===== config.mk =====
export PLATFORM = ihp-sg13g2
export DESIGN_NAME = usb_cmd_master
export DESIGN_NICKNAME = d
export VERILOG_FILES = /design/src/rtl/usb_cmd_master.sv
export SDC_FILE = /design/constraint.sdc
export NUM_CORES = 1
export LEC_CHECK = 0
export ABC_AREA = 1
export BUFFER_PORTS_ARGS = -buffer_cell sg13g2_buf_4
export CAP_MARGIN = 20
export CORE_AREA = 22 22 129 132
export DETAILED_ROUTE_END_ITERATION = 12
export DIE_AREA = 0 0 151 154
export SLEW_MARGIN = 10
export SYNTH_ARGS = -nofsm -noshare
export SYNTH_HDL_FRONTEND = slang
export SYNTH_SLANG_ARGS = --single-unit

===== constraint.sdc =====
create_clock -name ftdi_clk -period 1.8 [get_ports ftdi_clk]
set_input_delay 0.27 -clock ftdi_clk [delete_from_list [all_inputs] [get_ports ftdi_clk]]
set_output_delay 0.27 -clock ftdi_clk [all_outputs]
set_load 0.005 [all_outputs]

===== src/rtl/usb_cmd_master.sv =====
// Command master for an FTDI-style serial link: sends an address byte (and data byte on writes),
// then streams read-response bytes. Optional receive timeout is enabled by defining USB_CMD_TIMEOUT_EN.
module usb_cmd_master #(
  parameter int unsigned TIMEOUT_CYCLES = 1000000
) (
  input  logic        ftdi_clk,
  input  logic        reset,
  input  logic        cmd_valid,
  output logic        cmd_ready,
  input  logic        cmd_write,
  input  logic [5:0]  cmd_addr,
  input  logic [7:0]  cmd_wdata,
  input  logic [15:0] cmd_len,
  output logic        tx_start,
  output logic [7:0]  tx_data,
  input  logic        tx_busy,
  input  logic        rx_ready,
  input  logic [7:0]  rx_data,
  output logic        rsp_valid,
  output logic [7:0]  rsp_data,
  output logic        rsp_last,
  output logic        done,
  output logic        timeout_err
);

  typedef enum logic [2:0] {
    IDLE, SEND_ADDR, WAIT_ADDR, SEND_DATA, WAIT_DATA, RECV, DONE
  } state_e;

  if (TIMEOUT_CYCLES < 1) begin : g_param_check
    $error("TIMEOUT_CYCLES must be at least 1");
  end

  state_e      state_q, state_d;
  logic        cmd_ready_q;
  logic        write_q;
  logic [5:0]  addr_q;
  logic [7:0]  wdata_q;
  logic [15:0] rem_q;
  logic        wait_first_q;
  logic        rsp_valid_q, rsp_last_q;
  logic [7:0]  rsp_data_q;
  logic        accept, rx_take, timeout_hit;

  assign accept  = cmd_valid && cmd_ready_q;
  assign rx_take = (state_q == RECV) && rx_ready;

`ifdef USB_CMD_TIMEOUT_EN
  localparam int unsigned TO_W = $clog2(TIMEOUT_CYCLES + 1);

  logic [TO_W-1:0] to_cnt_q;
  logic            timeout_err_q;

  // to_cnt_q holds the idle cycles already spent in RECV; this cycle would be the last allowed one
  assign timeout_hit = (state_q == RECV) && !rx_ready &&
                       (to_cnt_q >= TO_W'(TIMEOUT_CYCLES - 1));

  always_ff @(posedge ftdi_clk or posedge reset) begin
    if (reset) begin
      to_cnt_q      <= '0;
      timeout_err_q <= 1'b0;
    end else begin
      if ((state_q != RECV) || rx_ready) to_cnt_q <= '0;
      else                               to_cnt_q <= to_cnt_q + 1'b1;
      if ((state_d == DONE) && (state_q != DONE)) timeout_err_q <= timeout_hit;
    end
  end

  assign timeout_err = timeout_err_q;
`else
  assign timeout_hit = 1'b0;
  assign timeout_err = 1'b0;
`endif

  always_comb begin
    state_d  = state_q;
    tx_start = 1'b0;
    tx_data  = 8'h00;
    case (state_q)
      IDLE: if (accept) state_d = SEND_ADDR;
      SEND_ADDR: begin
        tx_data = {1'b1, write_q, addr_q};
        if (!tx_busy) begin
          tx_start = 1'b1;
          state_d  = WAIT_ADDR;
        end
      end
      // The transmitter may not raise busy until the cycle after the strobe
      WAIT_ADDR: begin
        if (!wait_first_q && !tx_busy)
          state_d = write_q ? SEND_DATA : ((rem_q == 16'd0) ? DONE : RECV);
      end
      SEND_DATA: begin
        tx_data = wdata_q;
        if (!tx_busy) begin
          tx_start = 1'b1;
          state_d  = WAIT_DATA;
        end
      end
      WAIT_DATA: if (!wait_first_q && !tx_busy) state_d = DONE;
      RECV: begin
        if (rx_take && (rem_q == 16'd1)) state_d = DONE;
        else if (timeout_hit)            state_d = DONE;
      end
      DONE:    state_d = IDLE;
      default: state_d = IDLE;
    endcase
  end

  always_ff @(posedge ftdi_clk or posedge reset) begin
    if (reset) begin
      state_q      <= IDLE;
      cmd_ready_q  <= 1'b0;
      write_q      <= 1'b0;
      addr_q       <= 6'd0;
      wdata_q      <= 8'h00;
      rem_q        <= 16'd0;
      wait_first_q <= 1'b0;
      rsp_valid_q  <= 1'b0;
      rsp_last_q   <= 1'b0;
      rsp_data_q   <= 8'h00;
    end else begin
      state_q      <= state_d;
      cmd_ready_q  <= (state_d == IDLE);
      wait_first_q <= tx_start;
      rsp_valid_q  <= rx_take;
      rsp_last_q   <= rx_take && (rem_q == 16'd1);
      if (accept) begin
        write_q <= cmd_write;
        addr_q  <= cmd_addr;
        wdata_q <= cmd_wdata;
        rem_q   <= cmd_write ? 16'd0 : cmd_len;
      end
      if (rx_take) begin
        rsp_data_q <= rx_data;
        if (rem_q != 16'd0) rem_q <= rem_q - 16'd1;
      end
    end
  end

  assign cmd_ready = cmd_ready_q;
  assign rsp_valid = rsp_valid_q;
  assign rsp_last  = rsp_last_q;
  assign rsp_data  = rsp_data_q;
  assign done      = (state_q == DONE);

endmodule


===== ihp-sg13g2_excerpts/config.mk =====
# Some lines of ihp-sg13g2/config.mk
# A value set with ?= is a default, which the design's own settings replace.
export DONT_USE_CELLS += \
sg13g2_lgcp_1 \
sg13g2_sighold \
sg13g2_slgcp_1 \
sg13g2_dfrbp_2
export IO_PLACER_V ?= Metal2
export IO_PLACER_H ?= Metal3
export CORE_MARGIN ?= 17.5
export PLACE_DENSITY ?= 0.65
export MIN_ROUTING_LAYER    ?= Metal2
export MAX_ROUTING_LAYER    ?= Metal5

===== ihp-sg13g2_excerpts/tech.lef =====
# Some lines of ihp-sg13g2/lef/sg13g2_tech.lef
LAYER Metal2
  TYPE ROUTING ;
  DIRECTION VERTICAL ;
  PITCH 0.48 ;
  WIDTH 0.20 ;
END Metal2
LAYER Metal3
  TYPE ROUTING ;
  DIRECTION HORIZONTAL ;
  PITCH 0.42 ;
  WIDTH 0.20 ;
END Metal3
LAYER Metal4
  TYPE ROUTING ;
  DIRECTION VERTICAL ;
  PITCH 0.48 ;
  WIDTH 0.20 ;
END Metal4
LAYER Metal5
  TYPE ROUTING ;
  DIRECTION HORIZONTAL ;
  PITCH 0.42 ;
  WIDTH 0.20 ;
END Metal5
# Some lines of ihp-sg13g2/lef/sg13g2_stdcell.lef
SITE CoreSite
  CLASS CORE ;
  SIZE 0.48 BY 3.78 ;
END CoreSite

===== ihp-sg13g2_excerpts/setRC.tcl =====
# Some lines of ihp-sg13g2/setRC.tcl
# kohm/um and pF/um, for estimates until the routed wires are extracted.
set_layer_rc -layer Metal2 -resistance 2.53519E-03 -capacitance 1.69121E-04
set_layer_rc -layer Metal3 -resistance 1.54329E-03 -capacitance 1.82832E-04
set_layer_rc -layer Metal4 -resistance 6.31424E-04 -capacitance 1.66454E-04
set_layer_rc -layer Metal5 -resistance 6.84051E-04 -capacitance 8.57431E-05
set_wire_rc -signal -resistance 2.07259E-03 -capacitance 1.73072E-04
set_wire_rc -clock -resistance 2.48603E-03 -capacitance 1.44812E-04

===== ihp-sg13g2_excerpts/cells.lib =====
/* An excerpt, not the whole library; the values are those that the flow read. It holds, for a
   selection of cell families, the type with the most instances after synthesis of the first run. It
   also covers part of the worst setup path after synthesis of the first run. Some of that path's
   arcs have their delay table, with only the index points near the path's slews and loads.
   Everything else is left out. */
/* ihp-sg13g2/lib/sg13g2_stdcell_typ_1p20V_25C.lib */
library (sg13g2_stdcell_typ_1p20V_25C) {
  delay_model : table_lookup;
  capacitive_load_unit (1,pf);
  leakage_power_unit : "1pW";
  time_unit : "1ns";
  voltage_unit : "1V";
  input_threshold_pct_fall : 50;
  input_threshold_pct_rise : 50;
  nom_temperature : 25;
  nom_voltage : 1.2;
  output_threshold_pct_fall : 50;
  output_threshold_pct_rise : 50;
  slew_lower_threshold_pct_fall : 20;
  slew_lower_threshold_pct_rise : 20;
  slew_upper_threshold_pct_fall : 80;
  slew_upper_threshold_pct_rise : 80;
  operating_conditions (sg13g2_stdcell_typ_1p20V_25C) {
    process : 1;
    temperature : 25;
    voltage : 1.2;
  }
  lu_table_template (TIMING_DELAY_7x7ds1) {
    variable_1 : input_net_transition;
    variable_2 : total_output_net_capacitance;
  }
  cell (sg13g2_a21oi_1) {
    area : 9.072;
    cell_leakage_power : 114.477;
    pin (Y) {
      direction : "output";
      function : "!((A1*A2)+B1)";
      max_capacitance : 0.3;
    }
    pin (A1) {
      direction : "input";
      capacitance : 0.00301392;
      rise_capacitance : 0.00298592;
      fall_capacitance : 0.00304192;
    }
    pin (A2) {
      direction : "input";
      capacitance : 0.00304949;
      rise_capacitance : 0.00309582;
      fall_capacitance : 0.00300316;
    }
    pin (B1) {
      direction : "input";
      capacitance : 0.00287829;
      rise_capacitance : 0.0029488;
      fall_capacitance : 0.00280779;
    }
  }
  cell (sg13g2_dfrbpq_1) {
    area : 48.9888;
    cell_leakage_power : 510.516;
    pin (Q) {
      direction : "output";
      function : "IQ";
      max_capacitance : 0.3;
      timing () {
        related_pin : "CLK";
        timing_sense : non_unate;
        timing_type : rising_edge;
        cell_fall (TIMING_DELAY_7x7ds1) {
          index_1 ("0.0186, 0.0966");
          index_2 ("0.001, 0.0234, 0.039");
          values ( \
            "0.154285, 0.209118, 0.243731", \
            "0.191894, 0.246853, 0.281603" \
          );
        }
      }
    }
    pin (CLK) {
      direction : "input";
      capacitance : 0.00276968;
      rise_capacitance : 0.00296935;
      fall_capacitance : 0.00253673;
    }
    pin (D) {
      direction : "input";
      capacitance : 0.00141962;
      rise_capacitance : 0.00140953;
      fall_capacitance : 0.00142972;
    }
    pin (RESET_B) {
      direction : "input";
      capacitance : 0.00508666;
      rise_capacitance : 0.00509659;
      fall_capacitance : 0.00507838;
    }
    ff (IQ,IQN) {
      clear : "RESET_B'";
      clocked_on : "CLK";
      next_state : "D";
    }
  }
  cell (sg13g2_inv_1) {
    area : 5.4432;
    cell_leakage_power : 63.0032;
    pin (Y) {
      direction : "output";
      function : "!(A)";
      max_capacitance : 0.3;
    }
    pin (A) {
      direction : "input";
      capacitance : 0.00286745;
      rise_capacitance : 0.0029192;
      fall_capacitance : 0.00281571;
    }
  }
  cell (sg13g2_inv_4) {
    area : 10.8864;
    pin (Y) {
      direction : "output";
      function : "!(A)";
      max_capacitance : 1.2;
      timing () {
        related_pin : "A";
        timing_sense : negative_unate;
        timing_type : combinational;
        cell_fall (TIMING_DELAY_7x7ds1) {
          index_1 ("0.0966, 0.174");
          index_2 ("0.001, 0.0936, 0.156");
          values ( \
            "0.0319803, 0.117677, 0.155566", \
            "0.0399339, 0.151627, 0.196367" \
          );
        }
      }
    }
    pin (A) {
      direction : "input";
      capacitance : 0.0112211;
      rise_capacitance : 0.0114223;
      fall_capacitance : 0.0110198;
    }
  }
  cell (sg13g2_nand2_1) {
    area : 7.2576;
    cell_leakage_power : 81.2456;
    pin (Y) {
      direction : "output";
      function : "!(A*B)";
      max_capacitance : 0.3;
    }
    pin (A) {
      direction : "input";
      capacitance : 0.00288593;
      rise_capacitance : 0.00292764;
      fall_capacitance : 0.00284422;
    }
    pin (B) {
      direction : "input";
      capacitance : 0.00297812;
      rise_capacitance : 0.00309603;
      fall_capacitance : 0.0028602;
    }
  }
  cell (sg13g2_nand2_2) {
    area : 10.8864;
    pin (Y) {
      direction : "output";
      function : "!(A*B)";
      max_capacitance : 0.6;
      timing () {
        related_pin : "A";
        timing_sense : negative_unate;
        timing_type : combinational;
        cell_rise (TIMING_DELAY_7x7ds1) {
          index_1 ("0.0966, 0.174");
          index_2 ("0.001, 0.0468, 0.078");
          values ( \
            "0.0389719, 0.129352, 0.17423", \
            "0.0479238, 0.162963, 0.213153" \
          );
        }
      }
    }
    pin (A) {
      direction : "input";
      capacitance : 0.00559162;
      rise_capacitance : 0.00568422;
      fall_capacitance : 0.00549903;
    }
    pin (B) {
      direction : "input";
      capacitance : 0.00571313;
      rise_capacitance : 0.00595231;
      fall_capacitance : 0.00547395;
    }
  }
  cell (sg13g2_nor2_1) {
    area : 7.2576;
    cell_leakage_power : 82.9235;
    pin (Y) {
      direction : "output";
      function : "!(A+B)";
      max_capacitance : 0.3;
    }
    pin (A) {
      direction : "input";
      capacitance : 0.00304068;
      rise_capacitance : 0.00301218;
      fall_capacitance : 0.00306918;
    }
    pin (B) {
      direction : "input";
      capacitance : 0.00291906;
      rise_capacitance : 0.00299277;
      fall_capacitance : 0.00284534;
    }
  }
  cell (sg13g2_nor2_2) {
    area : 10.8864;
    pin (Y) {
      direction : "output";
      function : "!(A+B)";
      max_capacitance : 0.3;
      timing () {
        related_pin : "B";
        timing_sense : negative_unate;
        timing_type : combinational;
        cell_rise (TIMING_DELAY_7x7ds1) {
          index_1 ("0.0186, 0.0966, 0.174");
          index_2 ("0.001, 0.0234");
          values ( \
            "0.0310609, 0.0993172", \
            "0.0515849, 0.133242", \
            "0.062146, 0.161613" \
          );
        }
      }
    }
    pin (A) {
      direction : "input";
      capacitance : 0.00580332;
      rise_capacitance : 0.0057576;
      fall_capacitance : 0.00584904;
    }
    pin (B) {
      direction : "input";
      capacitance : 0.00560432;
      rise_capacitance : 0.00575112;
      fall_capacitance : 0.00545751;
    }
  }
}

# Word level (Yosys, flattened, before mapping)
# Index checks and enable logic that the tools add are counted.
# word_totals
regBits	46
inputBits	44
out_inout_bits	22
wordCells	45
# classes
addsub	1
eq_ne	7
muxes	16
reduce_logical	11
# op_table
operator	count
$mux W16	4
$mux W3	7
$pmux W3 S6	1
$eq A16 B1 Y1 const B	1
$logic_not A16 Y1	1
$pmux W8 S2	1
$reduce_bool A16 Y1	1
$sub A16 B1 Y16 const B	1
$eq A3 B3 Y1 const B	3
$eq A3 B2 Y1 const B	2
$logic_not A3 Y1	2
$logic_and A1 B1 Y1	4
$eq A3 B1 Y1 const B	1
$logic_not A1 Y1	2
$mux W1	2
$mux W2	1
$reduce_or A2 Y1	1

# Longest topological paths before layout
# Gate-level depths: netlist of the first run.
# logic_depth
ltp_word	6
depth_mapped	12
mapped_depth_nobuf	11

# Worst setup path before layout of the first run
# Ideal clock, no wire load.
# synth_timing
kind	register to register
startpoint	reg rem_q[4]
endpoint	reg rem_q[1]
setup_time_ns	0.116
arrival_ns	1.149
t_required_ns	1.684
setup_slack_ns	0.536
stages_incl_launch_ff	11
path_buffers	1
synth_period_minus_slack_ns	1.264
cell_sequence	dfrbpq_1 nor2_2 nand3_1 nor3_2 nand3_1 nand2_2 inv_4 nor2_2 buf_8 nand2_2 nand2_2
# synth_between
elab_chain_len	3
# synth_lines
element	line	rtl
start, declared	39	logic [15:0] rem_q;
start signal, assigned	132	rem_q <= cmd_write ? 16'd0 : cmd_len;
start signal, assigned	136	if (rem_q != 16'd0) rem_q <= rem_q - 16'd1;
$reduce_bool A16 Y1	136	
$mux W16	136	
$mux W16	134	if (rx_take) begin
# Every way passes these cells.
# A chain may end at the register's enable or synchronous reset.

# Worst setup path after layout of the first run
# layout_timing
startpoint	reg rem_q[10]
endpoint	reg rem_q[7]
# Same word-level chain as after synthesis.

# Cells and area after synthesis of the first run, for the excerpt's cell types
# synth_cells_by_type
lib_cell	count	area_um2
dfrbpq_1	46	2253.5
nor2_1	34	246.8
nand2_1	33	239.5
inv_1	31	168.7
a21oi_1	25	226.8
nand2_2	22	239.5
nor2_2	3	32.7
inv_4	1	10.9
other types (21)	90	1072.1
total	285	4490.4

# Worst setup path after synthesis of the first run, arc by arc
# Ideal clock, no wire load.
# synth_launch
kind	register to register
launch_clk_at_ns	0.0000
# synth_path_arcs
lib_cell	pins	edge_in_out	input_transition_ns	load_pF	arc_delay_ns
dfrbpq_1	CLK->Q	rise->fall	0.0000	0.0201	0.1920
nor2_2	A->Y	fall->rise	0.0692	0.0060	0.0706
nand3_1	A->Y	rise->fall	0.0486	0.0113	0.1185
nor3_2	C->Y	fall->rise	0.1189	0.0258	0.1916
nand3_1	A->Y	rise->fall	0.2027	0.0083	0.1466
nand2_2	A->Y	fall->rise	0.1214	0.0468	0.1400
inv_4	A->Y	rise->fall	0.1175	0.0112	0.0443
nor2_2	B->Y	fall->rise	0.0306	0.0116	0.0676
buf_8	A->X	rise->rise	0.0673	0.0568	0.1015
nand2_2	A->Y	rise->fall	0.0432	0.0055	0.0448
nand2_2	B->Y	fall->rise	0.0372	0.0014	0.0310
# synth_path_end
arrival_ns	1.1486
t_required_ns	1.6842
setup_slack_ns	0.5355

==> flow_summary.json, run 1 <==
{
  "grt_overflow": 0,
  "n_fill_cell": 678,
  "critPathMaxStageDelay_ns": 0.31,
  "cts_inserted_buffers": 9,
  "die_w_um": 151,
  "reg2reg_slack_ns": 0.23,
  "hold_viol": 0,
  "drt_first_pass_iters": 4,
  "metal3_wirelength_um": 3900,
  "slew_viol_final": 0,
  "vias_per_cell": 5.49,
  "tns_ns": 0,
  "n_antenna_cell": 0,
  "p_leak_uw": 0.386,
  "hpwl_um": 7080,
  "ant_nets": 0,
  "synthSimpleGateAreaFrac": 0.249,
  "drcViolationCount": 0,
  "max_freq_mhz": 638,
  "powerDensity_mw_per_mm2": 688,
  "path_cells": "nor4_1 -> nand3_1 -> nand2_2 -> inv_4 -> nor2_2 -> buf_1 -> nand2_2 -> nand2_2",
  "holdCritPathClass": "input pin to flop",
  "area_growth_pct": 24.9,
  "grt_pass1_vias": 2179,
  "portBuffers": 64,
  "clk_pin_slew_ns": 0.05,
  "htree_levels": 3,
  "synth_top_area_frac": 0.502,
  "wirelength_um": 8740,
  "die_h_um": 154,
  "synth_comb_area_leader": "simple AND/OR/NAND/NOR gates",
  "synth.distinct_cells": 29,
  "drive_above_1_share": 0.287,
  "ys_ff_latch": 46,
  "synth-compound-area-share": 0.0969,
  "worst-setup-path-type": "flop to flop",
  "required_ns": 1.92,
  "whs_ns": 0.207,
  "skew_ns": 0.00583,
  "fin_crit_sh": 0.871,
  "grt_max_degree": 9,
  "gp_congestion": 0.502,
  "ys_seq_area_frac": 0.502,
  "maxCapViolCount": 0,
  "routedWlPerCell_um": 23.4,
  "synth_nets": 329,
  "place_ws_ns": 0.260,
  "rsz0062_at_grt": "false",
  "synth.area.top_cells": "dfrbpq_1, mux2_1, nor2_1",
  "post-cts-setup-buffers": 0,
  "insertion_delay_ns": 0.23,
  "cts_max_path_buffers": 2,
  "avgSynthCellArea_um2": 15.8,
  "multi_input_area_mm2": 0.00193,
  "drv_fanout": 0,
  "die-area_mm2": 0.0233,
  "ctsResizeCount": 0,
  "synth_warnings": 1,
  "total_power_uw": 3860,
  "wl_metal2_um": 4760,
  "finalCoreUtilization": 0.497,
  "num_vias": 2046,
  "root_buffer": "buf_4",
  "synthesis.area_mm2": 0.00449,
  "cts_tree": "built",
  "grt_antenna_before_repair": 0,
  "critPathMaxFanout": 7,
  "synth_cells": 285,
  "crit_slowest_cell": "nor4_1",
  "postCtsHoldBufs": 0,
  "synth_top_cell_by_area": "dfrbpq_1",
  "grt_pass1_wl_um": 13800,
  "ir_drop_v": 0.00581,
  "cts_sinks": 46,
  "tightest_slew_ns": 0.345,
  "synth_xor_area_frac": 0.0226,
  "status": "complete, no violations",
  "critPathArrivalTime_ns": 1.68,
  "taps": 0,
  "ios": 66,
  "synthMuxAreaShare": 0.0606,
  "end_kind": "flop",
  "cp-start-kind": "flop",
  "nNetsFinal": 417,
  "finalWorstPathRequiredPeriod_ns": 1.57,
  "fp-row-count": 28,
  "worst_slack_ns": 0.233,
  "grt_usage": 0.0539,
  "path_common_cell": "nand2_2",
  "core_mm2": 0.0113,
  "regArea_mm2": 0.00225,
  "dr_wl_metal4_um": 85,
  "slew_headroom": 0.862,
  "initialDrtViolationCount": 103,
  "initial_utilization": 0.398,
  "finalSetupViolCount": 0
}
## layout by cell type, fill, tap and decap left out, types with 4 or more instances in the layout
cell type	netlist	final
nor3_1	6	6
buf_1	4	19
nand2_2	22	22
nand4_1	4	4
nor2b_1	13	13
o21ai_1	11	11
buf_4	0	73
inv_1	31	33
a21oi_1	25	25
dfrbpq_1	46	46
mux2_1	15	15
a22oi_1	6	6
xnor2_1	5	5
nand3_1	7	7
nand2_1	33	33
nor2_1	34	34
## layer usage
| layer | vias up | global-route usage | part of all wire |
|---|---|---|---|
| Metal5 | - | 0 | 0 |
| Metal3 | 14 | 0.0847 | 0.45 |
| Metal1 | 1132 | - | - |
| Metal2 | 900 | 0.136 | 0.54 |
| Metal4 | 0 | 0.000197 | 0.0097 |
## stage by stage
| step | instance area [um^2] | instances |
|---|---|---|
| 2_1_floorplan | 4490 | 285 |
| 3_3_place_gp | 5470 | 362 |
| 3_5_place_dp | 5470 | 362 |
| 4_1_cts | 5610 | 373 |
| 5_1_grt | 5610 | 373 |
| 6_report | 5610 | 373 |
## kinds of logic after synthesis
| family | after synthesis |
|---|---|
| muxes | 15 |
| other | 1 |
| buffers and inverters | 42 |
| and+or+nand+nor | 129 |
| DFF | 46 |
| AOI/OAI and AO/OA | 45 |
| xor gates and xnor gates | 7 |
## area by class of cell
type	instances	share of cell area
clock inverter	2	0.00194
clock buffer	9	0.0233
timing repair buffer	85	0.193
inverter	34	0.0346
multi-input combinational	196	0.344
sequential	46	0.402
tie	1	0.00129
## report_power, final
group,switching [uW],total (uW),internal [uW]
clock,225,412,187
combinational,607,1250,642
sequential,197,2200,2000
total,1030,3860,2830
## synth_stat cells, drive strengths merged
master / n
nand2: 55
dfrbpq: 46
nor2: 37
inv: 34
a21oi: 28
mux2: 15
nor2b: 13
o21ai: 11
buf: 8
nand3: 7
nor3: 7
a22oi: 6
xnor2: 5
nand4: 4
nand2b: 2
xor2: 2
and2: 1
and3: 1
nand3b: 1
nor4: 1
tielo: 1
## worst max-delay path, delay by kind of cell (launching register included)
family / cells / cell delay, ns
AND/OR/NAND/NOR: 6 / 0.92
flip-flops: 1 / 0.23
buffers and inverters: 2 / 0.29
## sequential cells by signal, summed over array words and instances, names as in the netlist
register      cells
write_q           1
rsp_valid         1
rsp_last          1
rem_q            16
wait_first_q      1
wdata_q           8
cmd_ready         1
state_q           3
addr_q            6
rsp_data          8
## path summary, 6_finish.rpt
kind / start / to / cells past startpoint
max: rem_q[10] / rem_q[7] / 8
min: tx_busy / wait_first_q / 2
max reg2reg: rem_q[10] / rem_q[7] / 8
min reg2reg: wdata_q[7] / wdata_q[7] / 2
max in group asynchronous: reset / cmd_ready / 4
min in group asynchronous: reset / wdata_q[6] / 2
Note: power is estimated with default switching activity, not from simulation.
==> run 2: changes to the inputs <==
==> constraint.sdc (replaced) <==
create_clock -name ftdi_clk -period 2 [get_ports ftdi_clk]
set_input_delay 0.3 -clock ftdi_clk [delete_from_list [all_inputs] [get_ports ftdi_clk]]
set_output_delay 0.3 -clock ftdi_clk [all_outputs]
set_load 0.005 [all_outputs]
==> flow_summary.json, run 2 (same netlist as run 1, synthesis figures left out) <==
{
  "status": "complete, no violations",
  "critPathBufInv": 2,
  "critPathMaxStageDelay_ns": 0.35,
  "vias_per_cell": 5.51,
  "grt_pass1_wl_um": 14300,
  "grt_pass1_vias": 2215,
  "taps": 0,
  "skew_ns": 0.00611,
  "grt_max_degree": 9,
  "final_cell_mix": "buf_4, dfrbpq_1, nor2_1, inv_1, nand2_1",
  "tns_ns": 0,
  "hpwl_um": 7420,
  "initialDrtViolationCount": 78,
  "grt_antenna_before_repair": 0,
  "nNetsFinal": 417,
  "cts_inserted_buffers": 9,
  "num_vias": 2054,
  "postCtsHoldBufs": 0,
  "cp-start-kind": "flop",
  "crit_slowest_cell": "nor4_1",
  "hold_path_depth": 3,
  "mostFrequentLayoutCell": "buf_4",
  "cts_tree": "built",
  "tightest_slew_ns": 0.370,
  "maxCapViolCount": 0,
  "die-area_mm2": 0.0233,
  "htree_levels": 3,
  "critPathMaxFanout": 8,
  "fin_crit_sh": 0.816,
  "ios": 66,
  "clk_pin_slew_ns": 0.05,
  "regMostFlops": "rem_q",
  "rsz0062_at_grt": "false",
  "portBuffers": 64,
  "worst-setup-path-type": "flop to flop",
  "p_leak_uw": 0.386,
  "finalSetupViolCount": 0,
  "drv_fanout": 0,
  "crit_family": "simple AND/OR/NAND/NOR gates",
  "ant_nets": 0,
  "end_kind": "flop",
  "reg2reg_slack_ns": 0.37,
  "hold_viol": 0,
  "insertion_delay_ns": 0.23,
  "wirelength_um": 9040,
  "max_freq_mhz": 613,
  "whs_ns": 0.248,
  "drt_first_pass_iters": 4,
  "drive_above_1_share": 0.282,
  "min_from": "cmd_addr[1]",
  "largest_reg_flops": 16,
  "powerDensity_mw_per_mm2": 621,
  "path_common_cell": "nand2_2",
  "die_w_um": 151,
  "finalWorstPathRequiredPeriod_ns": 1.63,
  "die_h_um": 154,
  "reg2reg_to": "rem_q[4]",
  "ctsResizeCount": 0,
  "drcViolationCount": 0,
  "fp-row-count": 28,
  "initial_utilization": 0.398,
  "area_growth_pct": 24.8,
  "grt_usage": 0.0559,
  "slew_headroom": 0.852,
  "routedWlPerCell_um": 24.2,
  "core_mm2": 0.0113,
  "cts_sinks": 46,
  "slew_viol_final": 0,
  "root_buffer": "buf_4",
  "ir_drop_v": 0.00683,
  "gp_congestion": 0.490,
  "grt_overflow": 0,
  "hold_path_end": "addr_q[1]",
  "path_cells": "nor4_1 -> nand3_1 -> nand2_2 -> inv_4 -> nor2_2 -> buf_1 -> nand2_2 -> nand2_2",
  "rr_worst_depth": 8,
  "reg2reg_from": "rem_q[10]",
  "post-cts-setup-buffers": 0,
  "required_ns": 2.12,
  "critPathArrivalTime_ns": 1.75,
  "n_antenna_cell": 0,
  "holdCritPathClass": "input pin to flop",
  "cts_max_path_buffers": 2
}
## run 2: changes by cell type in the layout (fill, tap and decap cells not counted)
cell / delta
buf_2: -2
buf_1: +2
## run 2: worst max path at each step
stage / from / to / slack, ns / depth (start not counted)
2_1_floorplan: reset / addr_q[0] / 0.69 / 1
3_3_place_gp: rem_q[4] / rem_q[3] / 0.51 / 10
3_5_place_dp: rem_q[10] / rem_q[4] / 0.45 / 8
4_1_cts: state_q[2] / tx_data[1] / 0.38 / 7
5_1_grt: state_q[2] / tx_data[2] / 0.21 / 7
6_report: rem_q[10] / rem_q[4] / 0.37 / 8
## run 2: cell type report
| cell class | count | area (um^2) |
|---|---|---|
| fill | 679 | 5670 |
| sequential | 46 | 2250 |
| multi-input combinational | 196 | 1930 |
| timing repair buffer | 85 | 1080 |
| inverter | 34 | 194 |
| clock buffer | 9 | 131 |
| clock inverter | 2 | 10.9 |
| tie | 1 | 7.26 |
## run 2: worst reg2reg max path: cells and delay by family, from the launching register on
family | cells | stage delay [ns]
and+or+nand+nor | 6 | 1.03
buffers and inverters | 2 | 0.26
DFF | 1 | 0.23
## run 2: where the power goes
part	total [uW]	switching, uW	internal [uW]
Clock	369	200	168
Sequential	1980	180	1800
Combinational	1140	557	578
## run 2: routing by layer
metal	GRT usage	share of wire	routed length, um	vias up
Metal2	0.145	0.55	5010	895
Metal1	-	-	-	1133
Metal4	0	0.011	103	2
Metal5	0	0.00022	2	-
Metal3	0.0848	0.43	3930	24
## run 2: metrics by stage
stage,instance area [um^2],setup slack (ns),total power (uW),cells,utilization
finish,5600,0.368,3480,373,0.497
global route,5600,0.208,3690,373,0.497
CTS,5600,0.384,3520,373,0.497
detailed placement,5460,0.448,3140,362,0.484
global placement,5460,0.514,3120,362,0.484
floorplan,4490,0.689,2690,285,-
==> run 3: changes to the inputs <==
==> constraint.sdc (replaced) <==
create_clock -name ftdi_clk -period 1.32 [get_ports ftdi_clk]
set_input_delay 0.198 -clock ftdi_clk [delete_from_list [all_inputs] [get_ports ftdi_clk]]
set_output_delay 0.198 -clock ftdi_clk [all_outputs]
set_load 0.005 [all_outputs]
==> flow_summary.json, run 3 (same netlist as run 1, synthesis figures left out) <==
{
  "num_vias": 2101,
  "regMostFlops": "rem_q",
  "intPower_uw": 3970,
  "fin_crit_sh": 0.908,
  "seqPwrFrac": 0.549,
  "critPathBufInv": 3,
  "ir_drop_v": 0.0299,
  "p_sw_uw": 1450,
  "initialDrtViolationCount": 89,
  "htree_levels": 3,
  "tns_ns": 0,
  "drv_fanout": 0,
  "cts_tree": "built",
  "slew_viol_final": 0,
  "grt_pass1_vias": 2251,
  "grt_usage": 0.0560,
  "postCtsHoldBufs": 0,
  "area_growth_pct": 30.7,
  "powerDensity_mw_per_mm2": 923,
  "fp-row-count": 28,
  "worst_slack_ns": 0.121,
  "wirelength_um": 9060,
  "ios": 66,
  "finalCoreUtilization": 0.520,
  "worst-setup-path-type": "flop to primary output",
  "core_mm2": 0.0113,
  "cts_max_path_buffers": 2,
  "critPathMaxStageDelay_ns": 0.20,
  "crit_family": "buffers and inverters",
  "cts_sinks": 46,
  "final_cell_mix": "buf_4, dfrbpq_1, nor2_1, nand2_1, inv_1",
  "portBuffers": 64,
  "grt_pass1_wl_um": 14500,
  "grt_overflow": 0,
  "critPathMaxFanout": 7,
  "max_freq_mhz": 834,
  "maxCapViolCount": 0,
  "power_frac_comb": 0.347,
  "mostFrequentLayoutCell": "buf_4",
  "cts_inserted_buffers": 9,
  "vias_per_cell": 5.35,
  "path_cells": "inv_2 -> nand2_2 -> nor2_2 -> buf_8 -> nand2_1 -> o21ai_1 -> buf_4",
  "skew_ns": 0.00369,
  "finalWorstPathRequiredPeriod_ns": 1.20,
  "routedWlPerCell_um": 23.1,
  "rsz0062_at_grt": "false",
  "n_antenna_cell": 0,
  "initial_utilization": 0.398,
  "insertion_delay_ns": 0.23,
  "n_fill_cell": 663,
  "nNetsFinal": 437,
  "drt_first_pass_iters": 4,
  "clk_pin_slew_ns": 0.05,
  "status": "complete, no violations",
  "root_buffer": "buf_4",
  "end_kind": "primary output",
  "largest_reg_flops": 16,
  "critPathArrivalTime_ns": 1.00,
  "multi_input_area_mm2": 0.00194,
  "holdCritPathClass": "input pin to flop",
  "die_w_um": 151,
  "hpwl_um": 7390,
  "p_leak_uw": 0.374,
  "grt_max_degree": 9,
  "grt_antenna_before_repair": 0,
  "p_sw_frac": 0.267,
  "p_clk_frac": 0.104,
  "required_ns": 1.12,
  "die-area_mm2": 0.0233,
  "gp_congestion": 0.493,
  "ant_nets": 0,
  "slew_headroom": 0.910,
  "tightest_slew_ns": 0.225,
  "drive_above_1_share": 0.323,
  "crit_slowest_cell": "dfrbpq_2",
  "hold_viol": 0,
  "cp-start-kind": "flop",
  "place_ws_ns": 0.0409,
  "placed_area_mm2": 0.00563,
  "taps": 0,
  "final_area_mm2": 0.00587,
  "drcViolationCount": 0,
  "regArea_mm2": 0.00226,
  "finalSetupViolCount": 0,
  "die_h_um": 154
}
## run 3: power by group through the flow
stage | combinational (uW) | sequential (uW) | clock (uW)
after floorplan | 1110 | 2960 | 0
after global placement | 1840 | 2980 | 0
after detailed placement | 1850 | 2990 | 0
after CTS | 1870 | 2970 | 580
after global routing | 2100 | 3020 | 621
final | 1880 | 2980 | 561
## run 3: cell type report
cell class	count	share of cell area
Sequential cell	46	0.385
Multi-Input combinational cell	196	0.331
Timing Repair Buffer	105	0.225
Inverter	34	0.0340
Clock buffer	9	0.0223
Clock inverter	2	0.00186
Tie cell	1	0.00124
## run 3: what timing repair did
item / CTS / global route
hold endpoints to repair: 0 / 0
setup buffers: 0 / 6
gates resized for setup: 3 / 12
setup endpoints to repair: 7 / 21
pin swaps: 0 / 2
## run 3: layer usage
layer   track usage  routed length (um)
Metal3       0.0896                4030
Metal4            0                 170
Metal5            0                  25
Metal2        0.139                4840
## run 3: path summary, 6_finish.rpt
path,start,slack [ns],endpoint,cells after the start
min in group asynchronous,reset,0.34,wdata_q[1],2
min,cmd_addr[5],0.14,addr_q[5],3
max reg2reg,state_q[1],0.14,rem_q[1],10
min reg2reg,addr_q[5],0.30,addr_q[5],2
max,state_q[2],0.12,tx_data[0],7
max in group asynchronous,reset,0.69,addr_q[2],3
## run 3: worst min-delay path: stages
cell     delay, ns
buf_4         0.06
nor2_1        0.06
a21oi_1       0.03
## run 3: per-stage QoR
step	total power, uW	cells	hold WS [ns]
after global routing	5740	393	0.124
after CTS	5420	387	0.135
after global placement	4820	376	0.282
final	5420	393	0.144
after floorplan	4070	285	0.269
after detailed placement	4840	376	0.285
